[config.mk]
export PLATFORM = ihp-sg13g2
export DESIGN_NAME = prio_arb_4ch
export DESIGN_NICKNAME = d
export VERILOG_FILES = /design/src/rtl/prio_arb_4ch.sv
export SDC_FILE = /design/constraint.sdc
export NUM_CORES = 1
export LEC_CHECK = 0
export BUFFER_PORTS_ARGS = -buffer_cell sg13g2_buf_2
export CORE_AREA = 25 25 88 91
export DETAILED_ROUTE_END_ITERATION = 10
export DIE_AREA = 0 0 113 116
export GPL_ROUTABILITY_DRIVEN = 0
export PLACE_DENSITY_LB_ADDON = 0.3
export SYNTH_ARGS = -nofsm -noshare
export SYNTH_HDL_FRONTEND = slang
export SYNTH_SLANG_ARGS = --single-unit
[constraint.sdc]
create_clock -name clk -period 0.9 [get_ports clk]
set_input_delay 0.135 -clock clk [delete_from_list [all_inputs] [get_ports clk]]
set_output_delay 0.135 -clock clk [all_outputs]
set_load 0.1 [all_outputs]
[src/rtl/prio_arb_4ch.sv]
// prio_arb_4ch: four-requester arbiter with a hold limit per owner.
// An owner keeps the grant until it signals done, drops its request, or has
// held for MAX_HOLD cycles. Every release is followed by one idle cycle.
// tout flags a release forced only by the hold limit.
// Optional build macro ARB_RR_EN: round-robin winner selection (a pointer
// register remembers the last owner). Without it, the highest requesting
// index wins.
module prio_arb_4ch #(
  parameter int MAX_HOLD = 16
) (
  input  logic       clk,
  input  logic       rst,
  input  logic [3:0] req,
  input  logic       done,
  output logic [3:0] gnt,
  output logic [1:0] gnt_id,
  output logic       gnt_v,
  output logic       tout
);

  localparam int CNT_W = $clog2(MAX_HOLD);

  typedef enum logic {IDLE = 1'b0, BUSY = 1'b1} state_t;

  state_t           state, state_n;
  logic [CNT_W-1:0] hold_cnt, hold_cnt_n;
  logic [3:0]       gnt_n;
  logic [1:0]       gnt_id_n;
  logic             gnt_v_n;
  logic             tout_n;
  logic [1:0]       win;
  logic             rel_norm;
  logic             rel_lim;

`ifdef ARB_RR_EN
  logic [1:0] last, last_n;

  // Search last-1, last-2, last-3, last (mod 4); first requesting index wins.
  function automatic logic [1:0] rr_pick(input logic [3:0] r, input logic [1:0] p);
    logic [1:0] w;
    logic [1:0] idx;
    logic       found;
    w     = p;
    found = 1'b0;
    for (int k = 1; k <= 4; k++) begin
      idx = p - 2'(k);
      if (!found && r[idx]) begin
        w     = idx;
        found = 1'b1;
      end
    end
    return w;
  endfunction
`else
  // Highest set index wins (3 > 2 > 1 > 0).
  function automatic logic [1:0] fixed_pick(input logic [3:0] r);
    logic [1:0] w;
    w = 2'd0;
    for (int i = 0; i < 4; i++) begin
      if (r[i]) w = 2'(i);
    end
    return w;
  endfunction
`endif

  // State and registered outputs; reset drops the grant immediately.
  always_ff @(posedge clk or posedge rst) begin
    if (rst) begin
      state    <= IDLE;
      gnt      <= 4'b0000;
      gnt_id   <= 2'd0;
      gnt_v    <= 1'b0;
      tout     <= 1'b0;
      hold_cnt <= '0;
`ifdef ARB_RR_EN
      last     <= 2'd0;
`endif
    end else begin
      state    <= state_n;
      gnt      <= gnt_n;
      gnt_id   <= gnt_id_n;
      gnt_v    <= gnt_v_n;
      tout     <= tout_n;
      hold_cnt <= hold_cnt_n;
`ifdef ARB_RR_EN
      last     <= last_n;
`endif
    end
  end

  // Next-state, winner selection and next values of the output registers.
  always_comb begin
    state_n    = state;
    gnt_n      = gnt;
    gnt_id_n   = gnt_id;
    gnt_v_n    = gnt_v;
    tout_n     = 1'b0;
    hold_cnt_n = hold_cnt;
`ifdef ARB_RR_EN
    last_n     = last;
    win        = rr_pick(req, last);
`else
    win        = fixed_pick(req);
`endif
    rel_norm   = done || !req[gnt_id];
    rel_lim    = (hold_cnt == CNT_W'(MAX_HOLD - 1));

    case (state)
      IDLE: begin
        if (req != 4'b0000) begin
          state_n    = BUSY;
          gnt_n      = 4'b0001 << win;
          gnt_id_n   = win;
          gnt_v_n    = 1'b1;
          hold_cnt_n = '0;
`ifdef ARB_RR_EN
          last_n     = win;
`endif
        end else begin
          gnt_n    = 4'b0000;
          gnt_id_n = 2'd0;
          gnt_v_n  = 1'b0;
        end
      end
      BUSY: begin
        if (rel_norm || rel_lim) begin
          // A normal release takes precedence, so tout marks only pure timeouts.
          state_n    = IDLE;
          gnt_n      = 4'b0000;
          gnt_id_n   = 2'd0;
          gnt_v_n    = 1'b0;
          hold_cnt_n = '0;
          tout_n     = rel_lim && !rel_norm;
        end else begin
          hold_cnt_n = hold_cnt + 1'b1;
        end
      end
      default: begin
        state_n    = IDLE;
        gnt_n      = 4'b0000;
        gnt_id_n   = 2'd0;
        gnt_v_n    = 1'b0;
        hold_cnt_n = '0;
      end
    endcase
  end

endmodule

[ihp-sg13g2_excerpts/config.mk]
# Some lines of ihp-sg13g2/config.mk
# The design's config.mk overrides what is set with ?=.
export DONT_USE_CELLS += \
sg13g2_lgcp_1 \
sg13g2_sighold \
sg13g2_slgcp_1 \
sg13g2_dfrbp_2
export IO_PLACER_V ?= Metal2
export IO_PLACER_H ?= Metal3
export CORE_MARGIN ?= 17.5
export PLACE_DENSITY ?= 0.65
export MIN_ROUTING_LAYER    ?= Metal2
export MAX_ROUTING_LAYER    ?= Metal5
[ihp-sg13g2_excerpts/tech.lef]
# Some lines of ihp-sg13g2/lef/sg13g2_tech.lef
LAYER Metal2
  TYPE ROUTING ;
  DIRECTION VERTICAL ;
  PITCH 0.48 ;
  WIDTH 0.20 ;
END Metal2
LAYER Metal3
  TYPE ROUTING ;
  DIRECTION HORIZONTAL ;
  PITCH 0.42 ;
  WIDTH 0.20 ;
END Metal3
LAYER Metal4
  TYPE ROUTING ;
  DIRECTION VERTICAL ;
  PITCH 0.48 ;
  WIDTH 0.20 ;
END Metal4
LAYER Metal5
  TYPE ROUTING ;
  DIRECTION HORIZONTAL ;
  PITCH 0.42 ;
  WIDTH 0.20 ;
END Metal5
# Some lines of ihp-sg13g2/lef/sg13g2_stdcell.lef
SITE CoreSite
  CLASS CORE ;
  SIZE 0.48 BY 3.78 ;
END CoreSite
[ihp-sg13g2_excerpts/setRC.tcl]
# Some lines of ihp-sg13g2/setRC.tcl
# Resistance in kohm and capacitance in pF, per um of wire. Final timing uses extracted values instead.
set_layer_rc -layer Metal2 -resistance 2.53519E-03 -capacitance 1.69121E-04
set_layer_rc -layer Metal3 -resistance 1.54329E-03 -capacitance 1.82832E-04
set_layer_rc -layer Metal4 -resistance 6.31424E-04 -capacitance 1.66454E-04
set_layer_rc -layer Metal5 -resistance 6.84051E-04 -capacitance 8.57431E-05
set_wire_rc -signal -resistance 2.07259E-03 -capacitance 1.73072E-04
set_wire_rc -clock -resistance 2.48603E-03 -capacitance 1.44812E-04
[ihp-sg13g2_excerpts/cells.lib]
/* An excerpt, not the whole library; the values are those that the flow read. It holds, for a
   selection of cell families, the type with the most total area after synthesis of the first run.
   It also covers part of the worst setup path after synthesis of the first run. Delay tables are
   given for some arcs of that path. Further tables are examples, with their first few index points
   only. Everything else is left out. */
/* ihp-sg13g2/lib/sg13g2_stdcell_typ_1p20V_25C.lib */
library (sg13g2_stdcell_typ_1p20V_25C) {
  delay_model : table_lookup;
  capacitive_load_unit (1,pf);
  leakage_power_unit : "1pW";
  time_unit : "1ns";
  voltage_unit : "1V";
  input_threshold_pct_fall : 50;
  input_threshold_pct_rise : 50;
  nom_temperature : 25;
  nom_voltage : 1.2;
  output_threshold_pct_fall : 50;
  output_threshold_pct_rise : 50;
  slew_lower_threshold_pct_fall : 20;
  slew_lower_threshold_pct_rise : 20;
  slew_upper_threshold_pct_fall : 80;
  slew_upper_threshold_pct_rise : 80;
  operating_conditions (sg13g2_stdcell_typ_1p20V_25C) {
    process : 1;
    temperature : 25;
    voltage : 1.2;
  }
  lu_table_template (TIMING_DELAY_7x7ds1) {
    variable_1 : input_net_transition;
    variable_2 : total_output_net_capacitance;
  }
  power_lut_template (passive_POWER_7x1ds1) {
    variable_1 : input_transition_time;
  }
  cell (sg13g2_a21o_1) {
    area : 12.7008;
    cell_leakage_power : 158.296;
    pin (X) {
      direction : "output";
      function : "((A1*A2)+B1)";
      max_capacitance : 0.3;
    }
    pin (A1) {
      direction : "input";
      capacitance : 0.00271758;
      rise_capacitance : 0.00270998;
      fall_capacitance : 0.00272519;
    }
    pin (A2) {
      direction : "input";
      capacitance : 0.00280734;
      rise_capacitance : 0.00285139;
      fall_capacitance : 0.00276328;
    }
    pin (B1) {
      direction : "input";
      capacitance : 0.00263163;
      rise_capacitance : 0.00269596;
      fall_capacitance : 0.00256731;
    }
  }
  cell (sg13g2_a21oi_2) {
    area : 14.5152;
    pin (Y) {
      direction : "output";
      function : "!((A1*A2)+B1)";
      max_capacitance : 0.6;
      timing () {
        related_pin : "A1";
        timing_sense : negative_unate;
        timing_type : combinational;
        cell_rise (TIMING_DELAY_7x7ds1) {
          index_1 ("0.0186, 0.0966, 0.174, 0.3294, 0.6408, 1.263, 2.5074");
          index_2 ("0.001, 0.0468, 0.078, 0.1296, 0.216, 0.36, 0.6");
          values ( \
            "0.0426892, 0.17852, 0.269002, 0.418546, 0.668609, 1.08553, 1.78121", \
            "0.0672979, 0.210893, 0.301835, 0.45173, 0.702437, 1.11971, 1.81559", \
            "0.0802396, 0.238021, 0.330107, 0.480263, 0.7311, 1.14825, 1.84389", \
            "0.0951889, 0.285704, 0.384, 0.537452, 0.789222, 1.20678, 1.90207", \
            "0.110399, 0.361723, 0.476112, 0.64425, 0.905577, 1.32634, 2.02224", \
            "0.124845, 0.46811, 0.612654, 0.813549, 1.10723, 1.55231, 2.25791", \
            "0.1438, 0.608124, 0.804323, 1.06648, 1.4228, 1.93615, 2.69882" \
          );
        }
      }
    }
    pin (A1) {
      direction : "input";
      capacitance : 0.00581304;
      rise_capacitance : 0.00575811;
      fall_capacitance : 0.00586796;
    }
    pin (A2) {
      direction : "input";
      capacitance : 0.00608028;
      rise_capacitance : 0.00617136;
      fall_capacitance : 0.0059892;
    }
    pin (B1) {
      direction : "input";
      capacitance : 0.00564011;
      rise_capacitance : 0.00578165;
      fall_capacitance : 0.00549856;
    }
  }
  cell (sg13g2_dfrbpq_1) {
    area : 48.9888;
    cell_leakage_power : 510.516;
    pin (Q) {
      direction : "output";
      function : "IQ";
      max_capacitance : 0.3;
      timing () {
        related_pin : "CLK";
        timing_sense : non_unate;
        timing_type : rising_edge;
        cell_rise (TIMING_DELAY_7x7ds1) {
          index_1 ("0.0186, 0.0966, 0.174, 0.3294, 0.6408, 1.263, 2.5074");
          index_2 ("0.001, 0.0234, 0.039, 0.0648, 0.108, 0.18, 0.3");
          values ( \
            "0.156312, 0.221556, 0.264872, 0.336742, 0.456284, 0.655461, 0.98727", \
            "0.193883, 0.259702, 0.303134, 0.374646, 0.494267, 0.693571, 1.02603", \
            "0.219552, 0.28525, 0.328671, 0.400172, 0.519756, 0.718981, 1.05283", \
            "0.258003, 0.323679, 0.367198, 0.438686, 0.558207, 0.75734, 1.0894", \
            "0.313349, 0.378983, 0.422406, 0.494019, 0.613563, 0.812697, 1.14462", \
            "0.389671, 0.455303, 0.498808, 0.570266, 0.689911, 0.889149, 1.22102", \
            "0.492522, 0.55849, 0.601935, 0.673454, 0.793027, 0.992345, 1.32417" \
          );
        }
      }
    }
    pin (CLK) {
      direction : "input";
      capacitance : 0.00276968;
      rise_capacitance : 0.00296935;
      fall_capacitance : 0.00253673;
      internal_power () {
        rise_power (passive_POWER_7x1ds1) {
          index_1 ("0.0186, 0.0966, 0.174");
          values ( \
            "0.0110468, 0.0106605, 0.0106869" \
          );
        }
      }
    }
    pin (D) {
      direction : "input";
      capacitance : 0.00141962;
      rise_capacitance : 0.00140953;
      fall_capacitance : 0.00142972;
    }
    pin (RESET_B) {
      direction : "input";
      capacitance : 0.00508666;
      rise_capacitance : 0.00509659;
      fall_capacitance : 0.00507838;
    }
    ff (IQ,IQN) {
      clear : "RESET_B'";
      clocked_on : "CLK";
      next_state : "D";
    }
  }
  cell (sg13g2_nand2_1) {
    area : 7.2576;
    cell_leakage_power : 81.2456;
    pin (Y) {
      direction : "output";
      function : "!(A*B)";
      max_capacitance : 0.3;
    }
    pin (A) {
      direction : "input";
      capacitance : 0.00288593;
      rise_capacitance : 0.00292764;
      fall_capacitance : 0.00284422;
    }
    pin (B) {
      direction : "input";
      capacitance : 0.00297812;
      rise_capacitance : 0.00309603;
      fall_capacitance : 0.0028602;
    }
  }
  cell (sg13g2_nand3_1) {
    area : 9.072;
    pin (Y) {
      direction : "output";
      function : "!(A*B*C)";
      max_capacitance : 0.3;
      timing () {
        related_pin : "B";
        timing_sense : negative_unate;
        timing_type : combinational;
        cell_fall (TIMING_DELAY_7x7ds1) {
          index_1 ("0.0186, 0.0966, 0.174, 0.3294, 0.6408, 1.263, 2.5074");
          index_2 ("0.001, 0.0234, 0.039, 0.0648, 0.108, 0.18, 0.3");
          values ( \
            "0.0533148, 0.188643, 0.281644, 0.435409, 0.692412, 1.12095, 1.83511", \
            "0.0793009, 0.223065, 0.316535, 0.470481, 0.727995, 1.15692, 1.87092", \
            "0.0964369, 0.254611, 0.349713, 0.504202, 0.761771, 1.19054, 1.9057", \
            "0.119542, 0.308527, 0.411013, 0.569884, 0.82877, 1.25777, 1.97299", \
            "0.151558, 0.395689, 0.514605, 0.689952, 0.960926, 1.39386, 2.10871", \
            "0.19783, 0.52577, 0.675432, 0.886294, 1.19177, 1.65365, 2.38264", \
            "0.268195, 0.709684, 0.911292, 1.18024, 1.55747, 2.09096, 2.88425" \
          );
        }
      }
    }
    pin (A) {
      direction : "input";
      capacitance : 0.00287977;
      rise_capacitance : 0.00291574;
      fall_capacitance : 0.0028438;
    }
    pin (B) {
      direction : "input";
      capacitance : 0.00300949;
      rise_capacitance : 0.00311491;
      fall_capacitance : 0.00290407;
    }
    pin (C) {
      direction : "input";
      capacitance : 0.00297917;
      rise_capacitance : 0.00310025;
      fall_capacitance : 0.00285809;
    }
  }
  cell (sg13g2_o21ai_1) {
    area : 9.072;
    cell_leakage_power : 126.64;
    pin (Y) {
      direction : "output";
      function : "!((A1+A2)*B1)";
      max_capacitance : 0.3;
    }
    pin (A1) {
      direction : "input";
      capacitance : 0.00337155;
      rise_capacitance : 0.00346418;
      fall_capacitance : 0.00327892;
    }
    pin (A2) {
      direction : "input";
      capacitance : 0.0033406;
      rise_capacitance : 0.00352754;
      fall_capacitance : 0.00315366;
    }
    pin (B1) {
      direction : "input";
      capacitance : 0.00320963;
      rise_capacitance : 0.00329962;
      fall_capacitance : 0.00311964;
    }
  }
}
## The excerpt's cells in the synthesized netlist of the first run

Instances and area:

| cell type | number | area (um^2) |
|---|---|---|
| dfrbpq_1 | 13 | 636.9 |
| a21o_1 | 7 | 88.9 |
| o21ai_1 | 5 | 45.4 |
| nand2_1 | 6 | 43.5 |
| a21oi_2 | 1 | 14.5 |
| nand3_1 | 1 | 9.1 |
| types not in the excerpt (14) | 32 | 310.2 |
| total | 65 | 1148.4 |

## Slew, load and delay along the worst setup path after synthesis of the first run

OpenSTA, ideal clock, no wires.

- Path kind: flip-flop to flip-flop
- Clock arrival at the launching flip-flop: 0.0000 ns

Arcs:

| cell type | pins | edge in and out | input transition (ns) | load capacitance (pF) | arc delay (ns) | arrival at the output (ns) |
|---|---|---|---|---|---|---|
| dfrbpq_1 | CLK->Q | rise->rise | 0.0000 | 0.1129 | 0.4608 | 0.4608 |
| mux2_1 | S->X | rise->rise | 0.4620 | 0.0031 | 0.1992 | 0.6600 |
| nand3_1 | B->Y | rise->fall | 0.0382 | 0.0196 | 0.1741 | 0.8341 |
| a21oi_2 | A1->Y | fall->rise | 0.2485 | 0.0138 | 0.1361 | 0.9701 |
| a21o_1 | A2->X | rise->rise | 0.0983 | 0.0014 | 0.1198 | 1.0899 |

- Data arrival time: 1.0899 ns
- Required time: 0.7794 ns
- Setup slack: -0.3105 ns

==> impl_metrics.ini, run 1 <==
[logic_synthesis]
synth-main-ff-cell = dfrbpq_1
synth_nets = 72
synth_warnings = 1
synthCells = 65
synth_top_cell_by_area = dfrbpq_1
yosys_register_bits = 13
postSynthAreaPerCell_sq_um = 17.67
synth.distinct_cells = 20
synth.most_common_cell = dfrbpq_1
synth_top_area_share_pct = 55.45
yosysSeqAreaShare_pct = 55.45
yosys-top-cells-area = dfrbpq_1 55%, a21o_1 7.7%, o21ai_1 3.9%
netlist_top_cells_count = 13 x dfrbpq_1, 7 x a21o_1, 6 x nand2_1, 5 x o21ai_1
syn-cell-area_sq_um = 1149

[final_layout]
synthToLayoutAreaGrowth_pct = 25.12
layout-drive-gt1-share_pct = 26.53
fill_cells = 267
final_area_sq_um = 1437
final_cells = 98
antenna_cells = 0
layout.nets = 106

[clock_network]
cts_tree = built
clk_latency_ns = 0.17
cts_hold_buffers = 0
clk_pin_slew_ns = 0.07
clock-sinks = 13
clock_tree.root_cell = buf_2
cts_inserted_buffers = 3
cts_buffer_depth = 2
h-tree-depth = 1

[setup_path]
r2r_start = gnt_id[1]$_DFFE_PP0P_
start_kind = register
crit_start = gnt_id[1]$_DFFE_PP0P_
reg2reg_slack_ns = -0.03
cp.required_ns = 0.97
crit_type = register to register
timing.rr.end = hold_cnt[1]$_DFFE_PP0P_
end_kind = register
endpoint = hold_cnt[1]$_DFFE_PP0P_
crit_fanout = 4
crit_arrival_ns = 1.00
r2r_cells = 6

[power]
p_switching_uw = 667.8
powerDensity_nw_per_um2 = 1360
switching_share_pct = 34.16
intPower_uw = 1287
clock_power_share_pct = 9.7
pwr-share-seq_pct = 52.0
max-vdd-ir-drop_uv = 15030
p_comb_share_pct = 38.3
power.leakage_uw = 0.1657

[sta]
max_freq_mhz = 1074
worst_slew_pin_slew_ns = 0.2162
fin_crit_ns = 0.9313
rsz0062_at_grt = true
maxSlewHeadroom_pct = 91.38
report.final.slew_viol_count = 0
finalSetupViolations = 6
worst_slack_ns = -0.03131
setup_tns_ns = -0.1112
drv_fanout = 0
min_period_over_period_pct = 103.5
skew_ns = 0.0006217
hold_viol = 0

[flow_run]
max_cap_violations = 0

[grt]
grt_remaining_overflow = 0
grt_max_degree = 8
grt_pass1_wl_mm = 3.650
track_usage_pct = 2.544
antenna_found_initial = 0
first_global_vias = 574

[routing]
ant_nets = 0
route.metal3.wl_microns = 979
metal2Wirelength_mm = 1.216
metal4_length_microns = 13
vias = 546
routed_wl_mm = 2.208
route.detailed.drc = 0
wire_per_inst_microns = 22.53
dr.pass1.iters = 4
vias_per_cell = 5.571
drt-initial-drc-count = 45

[run_status]
violations = negative setup slack
status = complete, but fails checks

[floorplanning]
fp-row-count = 17
die-area_sq_um = 13110
n_tap_cell = 0
start_util_pct = 28.64
fp.dieH_microns = 116
ios = 15
core_area_sq_um = 4010
die_w_microns = 113

[placed_design]
dpl_cell_area_sq_um = 1359
dpl.hpwl_mm = 1.783
place_inst = 90
io_buffers = 14

[hold_path]
hp-class = input pin to register
## state kept, by name, indices dropped and copies added, names as in the netlist
name	count
gnt_v	1
hold_cnt	4
tout	1
state	1
gnt_id	2
gnt	4
## layer usage
| layer | share of wire [%] | track usage, % |
|---|---|---|
| Metal2 | 55 | 6.540 |
| Metal3 | 44 | 3.891 |
| Metal4 | 0.59 | 0 |
| Metal5 | 0 | 0 |
## cell usage in the layout, fill, tap and decap left out, drive strengths merged
cell type   n
o21ai       5
mux2        2
nor3        2
or2         3
a21oi       4
a22oi       2
nand3b      2
and2        3
nor2b       5
nand2       6
inv         5
a21o        7
dfrbpq     13
nor2        3
nand2b      2
and3        1
buf        32
nand3       1
## cells by family after synthesis
| family | Yosys count | share of synthesized area [%] |
|---|---|---|
| buffers and inverters | 4 | 1.896 |
| AOI/OAI and AO/OA | 18 | 17.21 |
| DFF | 13 | 55.45 |
| muxes | 2 | 3.160 |
| and+or+nand+nor | 28 | 22.28 |
## area by class of cell
type | instances | area, sq um | share of cell area [%]
Sequential cell | 13 | 640.5 | 44.57
Multi-Input combinational cell | 48 | 489.9 | 34.09
Timing Repair Buffer | 29 | 252.2 | 17.55
Clock buffer | 3 | 27.22 | 1.894
Inverter | 4 | 21.77 | 1.515
Clock inverter | 1 | 5.443 | 0.3788
## worst min path at each step
stage	depth (start not counted)	slack, ns	endpoint	startpoint
2_1_floorplan	2	0.23	gnt[1]$_DFFE_PP0P_	req[1]
3_3_place_gp	2	0.29	gnt[0]$_DFFE_PP0P_	gnt[0]$_DFFE_PP0P_
3_5_place_dp	2	0.29	gnt[1]$_DFFE_PP0P_	gnt[1]$_DFFE_PP0P_
4_1_cts	3	0.13	gnt[0]$_DFFE_PP0P_	req[0]
5_1_grt	3	0.15	gnt[0]$_DFFE_PP0P_	req[0]
6_report	3	0.14	gnt[0]$_DFFE_PP0P_	req[0]
## worst max-delay path, stage by stage, from the launching register on
cell and delay [ns]:
dfrbpq_2 0.21, mux2_1 0.13, nand3_1 0.12, buf_2 0.12
buf_2 0.08, a22oi_1 0.08, a21o_1 0.08
## through the flow
| stage | setup slack, ns | hold slack (ns) | total power [uW] | util [%] |
|---|---|---|---|---|
| CTS | -0.01623 | 0.1341 | 1943 | 35.07 |
| global route | -0.1041 | 0.1528 | 2050 | 35.84 |
| floorplan | -0.1193 | 0.2306 | 1574 | - |
| finish | -0.03131 | 0.1415 | 1955 | 35.84 |
| detailed placement | -0.009240 | 0.2916 | 1756 | 33.89 |
| global placement | 0.01574 | 0.2905 | 1747 | 33.89 |
## power by group through the flow
stage | logic, uW | registers [uW] | clock network [uW]
final | 748 | 1020 | 190
after global routing | 802 | 1030 | 221
after CTS | 723 | 1020 | 201
after detailed placement | 720 | 1040 | 0
after global placement | 714 | 1030 | 0
after floorplan | 195 | 1380 | 0
## what timing repair did
action                                  CTS  global route
setup buffers                             2             2
endpoints found under the setup margin    7            13
gates resized for setup                   0             3
pin swaps                                 7             5
Note: power is estimated with default switching activity, not from simulation.
==> inputs of run 2 (changes only) <==
==> constraint.sdc (replaced) <==
create_clock -name clk -period 1.05 [get_ports clk]
set_input_delay 0.1575 -clock clk [delete_from_list [all_inputs] [get_ports clk]]
set_output_delay 0.1575 -clock clk [all_outputs]
set_load 0.1 [all_outputs]
==> run 2 against run 1 <==
Against the previous run:
- register-to-register slack improved by 0.12 ns
- largest power group unchanged
- critical path depth is 2 lower
- non-clock buffer count fell by 13
- combinational power fell by 24%
- critical path type unchanged
- largest cell class unchanged
- sequential power is 13% lower
- critical endpoint is now gnt_v$_DFFE_PP0P_
- the run now ends clean
- clock power is 18% lower
==> impl_metrics.ini, run 2 (same netlist as run 1, synthesis figures left out) <==
[clock_network]
cts_inserted_buffers = 3
h-tree-depth = 1
cts_buffer_depth = 2
cts_setup_buffers = 0
clk_latency_ns = 0.17
clk_pin_slew_ns = 0.07
clock-sinks = 13
cts_tree = built
clock_tree.root_cell = buf_2
ctsResizeCount = 0
cts_hold_buffers = 0

[routing]
route.metal3.wl_microns = 886
wire_per_inst_microns = 23.64
route.detailed.drc = 0
routed_wl_mm = 2.009
drt-initial-drc-count = 56
ant_nets = 0
metal4_length_microns = 24
vias_per_cell = 5.718
dr.pass1.iters = 2
metal2Wirelength_mm = 1.098
vias = 486

[setup_path]
path_cells = mux2_1, nand3b_1, a21oi_2, a21o_1
end_kind = register
cp.required_ns = 1.10
crit_fanout = 5
cpPeakStageDelay_ns = 0.22
crit_slowest_cell = dfrbpq_2
start_kind = register
crit_type = register to register
crit_arrival_ns = 1.02

[grt]
first_global_vias = 507
grt_pass1_wl_mm = 3.297
grt_remaining_overflow = 0
track_usage_pct = 2.317
antenna_found_initial = 0
grt_max_degree = 9

[sta]
setup_tns_ns = 0
drv_fanout = 0
skew_ns = 0.006113
rsz0062_at_grt = false
worst_slack_ns = 0.08749
finalSetupViolations = 0
min_period_over_period_pct = 91.67
fin_crit_ns = 0.9625
maxSlewHeadroom_pct = 89.53
whs_ns = 0.1667
report.final.slew_viol_count = 0
hold_viol = 0
worst_slew_pin_slew_ns = 0.2626
max_freq_mhz = 1039

[floorplanning]
die_w_microns = 113
ios = 15
die-area_sq_um = 13110
n_tap_cell = 0
core_area_sq_um = 4010
fp-row-count = 17
start_util_pct = 28.64
fp.dieH_microns = 116

[final_layout]
antenna_cells = 0
reg_top3 = gnt x4, hold_cnt x4, gnt_id x2
synthToLayoutAreaGrowth_pct = 15.64
final_area_sq_um = 1328
final_cell_mix = 18 x buf_2, 11 x dfrbpq_1, 7 x a21o_1
layout-drive-gt1-share_pct = 28.24
layout.nets = 93
layout_commonest_cell = buf_2
fill_cells = 281

[power]
p_switching_uw = 550.5
powerDensity_nw_per_um2 = 1214
power_uw = 1612
clock_power_share_pct = 9.7
p_comb_share_pct = 35.3
pwr-share-seq_pct = 55.0
intPower_uw = 1061
power.leakage_uw = 0.1706
switching_share_pct = 34.15
max-vdd-ir-drop_uv = 5425

[hold_path]
hp-class = input pin to register

[placed_design]
dpl.hpwl_mm = 1.652
dpl_cell_area_sq_um = 1295
io_buffers = 14
dp_slack_ns = 0.1081

[run_status]
status = finished, final reports clean

[flow_run]
max_cap_violations = 0
[run 2: cell types whose count changed in the layout (fill, tap and decap cells not counted), sizes merged]
cell,previous run,this run
buf,32,19
[run 2: cell type report]
| type | instances | area (sq um) | share of cell area (%) |
|---|---|---|---|
| multi-input cells | 48 | 489.9 | 36.89 |
| repair buffers | 16 | 143.3 | 10.79 |
| clock buffers | 3 | 27.22 | 2.049 |
| flip-flops and latches | 13 | 640.5 | 48.22 |
| inverters | 4 | 21.77 | 1.639 |
| clock inverters | 1 | 5.443 | 0.4098 |
[run 2: worst paths after layout]
kind	start	end	slack (ns)	cells past startpoint
max	gnt_id[1]$_DFFE_PP0P_	gnt_v$_DFFE_PP0P_	0.09	4
max in group asynchronous	rst	tout$_DFF_PP0_	0.50	3
min reg2reg	gnt[0]$_DFFE_PP0P_	gnt[0]$_DFFE_PP0P_	0.31	2
min in group asynchronous	rst	gnt_id[1]$_DFFE_PP0P_	0.37	2
min	req[0]	gnt[0]$_DFFE_PP0P_	0.17	3
max reg2reg	gnt_id[1]$_DFFE_PP0P_	gnt_v$_DFFE_PP0P_	0.09	4
[run 2: critical path, delay by kind of cell (launching register included)]
family	cells	cell delay, ns
flip-flops	1	0.22
multiplexers	1	0.14
AND/OR/NAND/NOR	1	0.19
AO/OA/AOI/OAI	2	0.29
[run 2: routing by layer]
| layer | track usage [%] | share of wire [%] | vias up |
|---|---|---|---|
| Metal3 | 3.443 | 44 | 6 |
| Metal1 | - | - | 271 |
| Metal5 | 0 | 0 | - |
| Metal4 | 0 | 1.2 | 0 |
| Metal2 | 6.083 | 55 | 209 |
[run 2: power by group through the flow]
stage | logic, uW | clock network, uW | registers (uW)
after floorplan | 167 | 0 | 1180
after global placement | 579 | 0 | 902
after detailed placement | 576 | 0 | 905
after CTS | 577 | 168 | 888
after global routing | 602 | 190 | 899
final | 568 | 156 | 887
[run 2: per-stage QoR]
step / instances / utilization, %
final: 85 / 33.12
after global routing: 85 / 33.12
after CTS: 85 / 33.12
after detailed placement: 81 / 32.31
after global placement: 81 / 32.31
after floorplan: 65 / -
==> inputs of run 3 (changes only) <==
--- a/config.mk
+++ b/config.mk
@@ -7,10 +7,11 @@
 export LEC_CHECK = 0
 export BUFFER_PORTS_ARGS = -buffer_cell sg13g2_buf_2
 export CORE_AREA = 25 25 88 91
+export CTS_CLUSTER_SIZE = 4
 export DETAILED_ROUTE_END_ITERATION = 10
 export DIE_AREA = 0 0 113 116
 export GPL_ROUTABILITY_DRIVEN = 0
-export PLACE_DENSITY_LB_ADDON = 0.3
+export PLACE_DENSITY = 0.51
 export SYNTH_ARGS = -nofsm -noshare
 export SYNTH_HDL_FRONTEND = slang
 export SYNTH_SLANG_ARGS = --single-unit
==> run 3 against run 2 <==
Against the previous run:
- worst setup slack improved by 0.018 ns
- cell area rose by 2.6%
- final cell count rose by 3.5%
- clock skew rose by 0.0016 ns
- highest routed layer unchanged
- maximum frequency rose by 1.9%
- register-to-register slack improved by 0.02 ns
- power rose by 1.4%
- largest power group unchanged
==> impl_metrics.ini, run 3 (same netlist as run 1, synthesis figures left out) <==
[setup_path]
start_kind = register
crit_type = register to register
cp.required_ns = 1.12
end_kind = register
crit_fanout = 6
crit_arrival_ns = 1.01

[clock_network]
h-tree-depth = 1
ctsResizeCount = 0
cts_buffer_depth = 2
cts_tree = built
cts_hold_buffers = 0
cts_inserted_buffers = 3
clk_pin_slew_ns = 0.08
clk_latency_ns = 0.17
clock-sinks = 13
cts_setup_buffers = 0
clock_tree.root_cell = buf_2

[floorplanning]
ios = 15
fp.dieH_microns = 116
die-area_sq_um = 13110
core_area_sq_um = 4010
n_tap_cell = 0
fp-row-count = 17
start_util_pct = 28.64
die_w_microns = 113

[hold_path]
hp-class = input pin to register

[sta]
skew_ns = 0.007686
rsz0062_at_grt = false
worst_slew_pin_slew_ns = 0.2195
worst_slack_ns = 0.1057
report.final.slew_viol_count = 0
max_freq_mhz = 1059
whs_ns = 0.1694
setup_tns_ns = 0
min_period_over_period_pct = 89.93
drv_fanout = 0
finalSetupViolations = 0
fin_crit_ns = 0.9443
hold_viol = 0
maxSlewHeadroom_pct = 91.25

[routing]
drt-initial-drc-count = 32
dr.pass1.iters = 4
route.detailed.drc = 0
vias = 504
ant_nets = 0
wire_per_inst_microns = 23.23
vias_per_cell = 5.727
routed_wl_mm = 2.044

[placed_design]
io_buffers = 14
dp_slack_ns = 0.1018
dpl.hpwl_mm = 1.642
place_inst = 82

[final_layout]
layout_commonest_cell = buf_2
synthToLayoutAreaGrowth_pct = 18.64
fill_cells = 272
final_cell_mix = 17 x buf_2, 11 x dfrbpq_1, 7 x a21o_1
postLayoutCoreUtil_pct = 33.98
final_cells = 88
reg_top3 = gnt x4, hold_cnt x4, gnt_id x2
antenna_cells = 0
layout-drive-gt1-share_pct = 28.41
seqCellArea_sq_um = 640.5
multi_input_area_sq_um = 489.9
layout.nets = 96

[grt]
track_usage_pct = 2.380
grt_max_degree = 8
grt_remaining_overflow = 0
grt_pass1_wl_mm = 3.225
antenna_found_initial = 0
first_global_vias = 540

[power]
power.leakage_uw = 0.1697
max-vdd-ir-drop_uv = 6855
powerDensity_nw_per_um2 = 1199

[flow_run]
max_cap_violations = 0

[run_status]
status = finished, final reports clean
run 3: layer usage:
metal	part of all wire (%)	vias up	wire length (microns)	GRT usage, %
Metal2	49	225	996	4.958
Metal1	-	277	-	-
Metal3	51	2	1044	4.563
Metal5	0	-	0	0
Metal4	0.15	0	3	0
run 3: final cells by class:
| cell class | count | area share, % |
|---|---|---|
| flip-flops and latches | 13 | 47.00 |
| multi-input cells | 48 | 35.95 |
| clock inverters | 1 | 0.3995 |
| inverters | 4 | 1.598 |
| repair buffers | 19 | 13.05 |
| clock buffers | 3 | 1.997 |
run 3: where the power goes:
part	switching, uW	internal [uW]
registers	53.1	830
logic	407	182
clock network	102	60.4
run 3: worst max-delay path, stage by stage, from the launching register on:
cell	delay, ns
dfrbpq_2	0.22
mux2_1	0.13
nand3_1	0.19
a21oi_2	0.15
a21o_1	0.13
run 3: path summary, 6_finish.rpt:
check | cells after the start | endpoint | slack, ns | start
worst min register to register | 2 | gnt[0]$_DFFE_PP0P_ | 0.31 | gnt[0]$_DFFE_PP0P_
min in group asynchronous | 2 | gnt_id[1]$_DFFE_PP0P_ | 0.33 | rst
worst max-delay path | 4 | gnt[2]$_DFFE_PP0P_ | 0.11 | gnt_id[1]$_DFFE_PP0P_
worst max register to register | 4 | gnt[2]$_DFFE_PP0P_ | 0.11 | gnt_id[1]$_DFFE_PP0P_
max in group asynchronous | 3 | gnt[0]$_DFFE_PP0P_ | 0.55 | rst
worst min-delay path | 3 | gnt[0]$_DFFE_PP0P_ | 0.17 | req[0]
run 3: stage by stage:
step                      cell area, sq um  power (uW)
after floorplan                       1152        1349
after global placement                1308        1488
after detailed placement              1308        1483
after CTS                             1341        1636
after global routing                  1363        1701
final                                 1363        1634
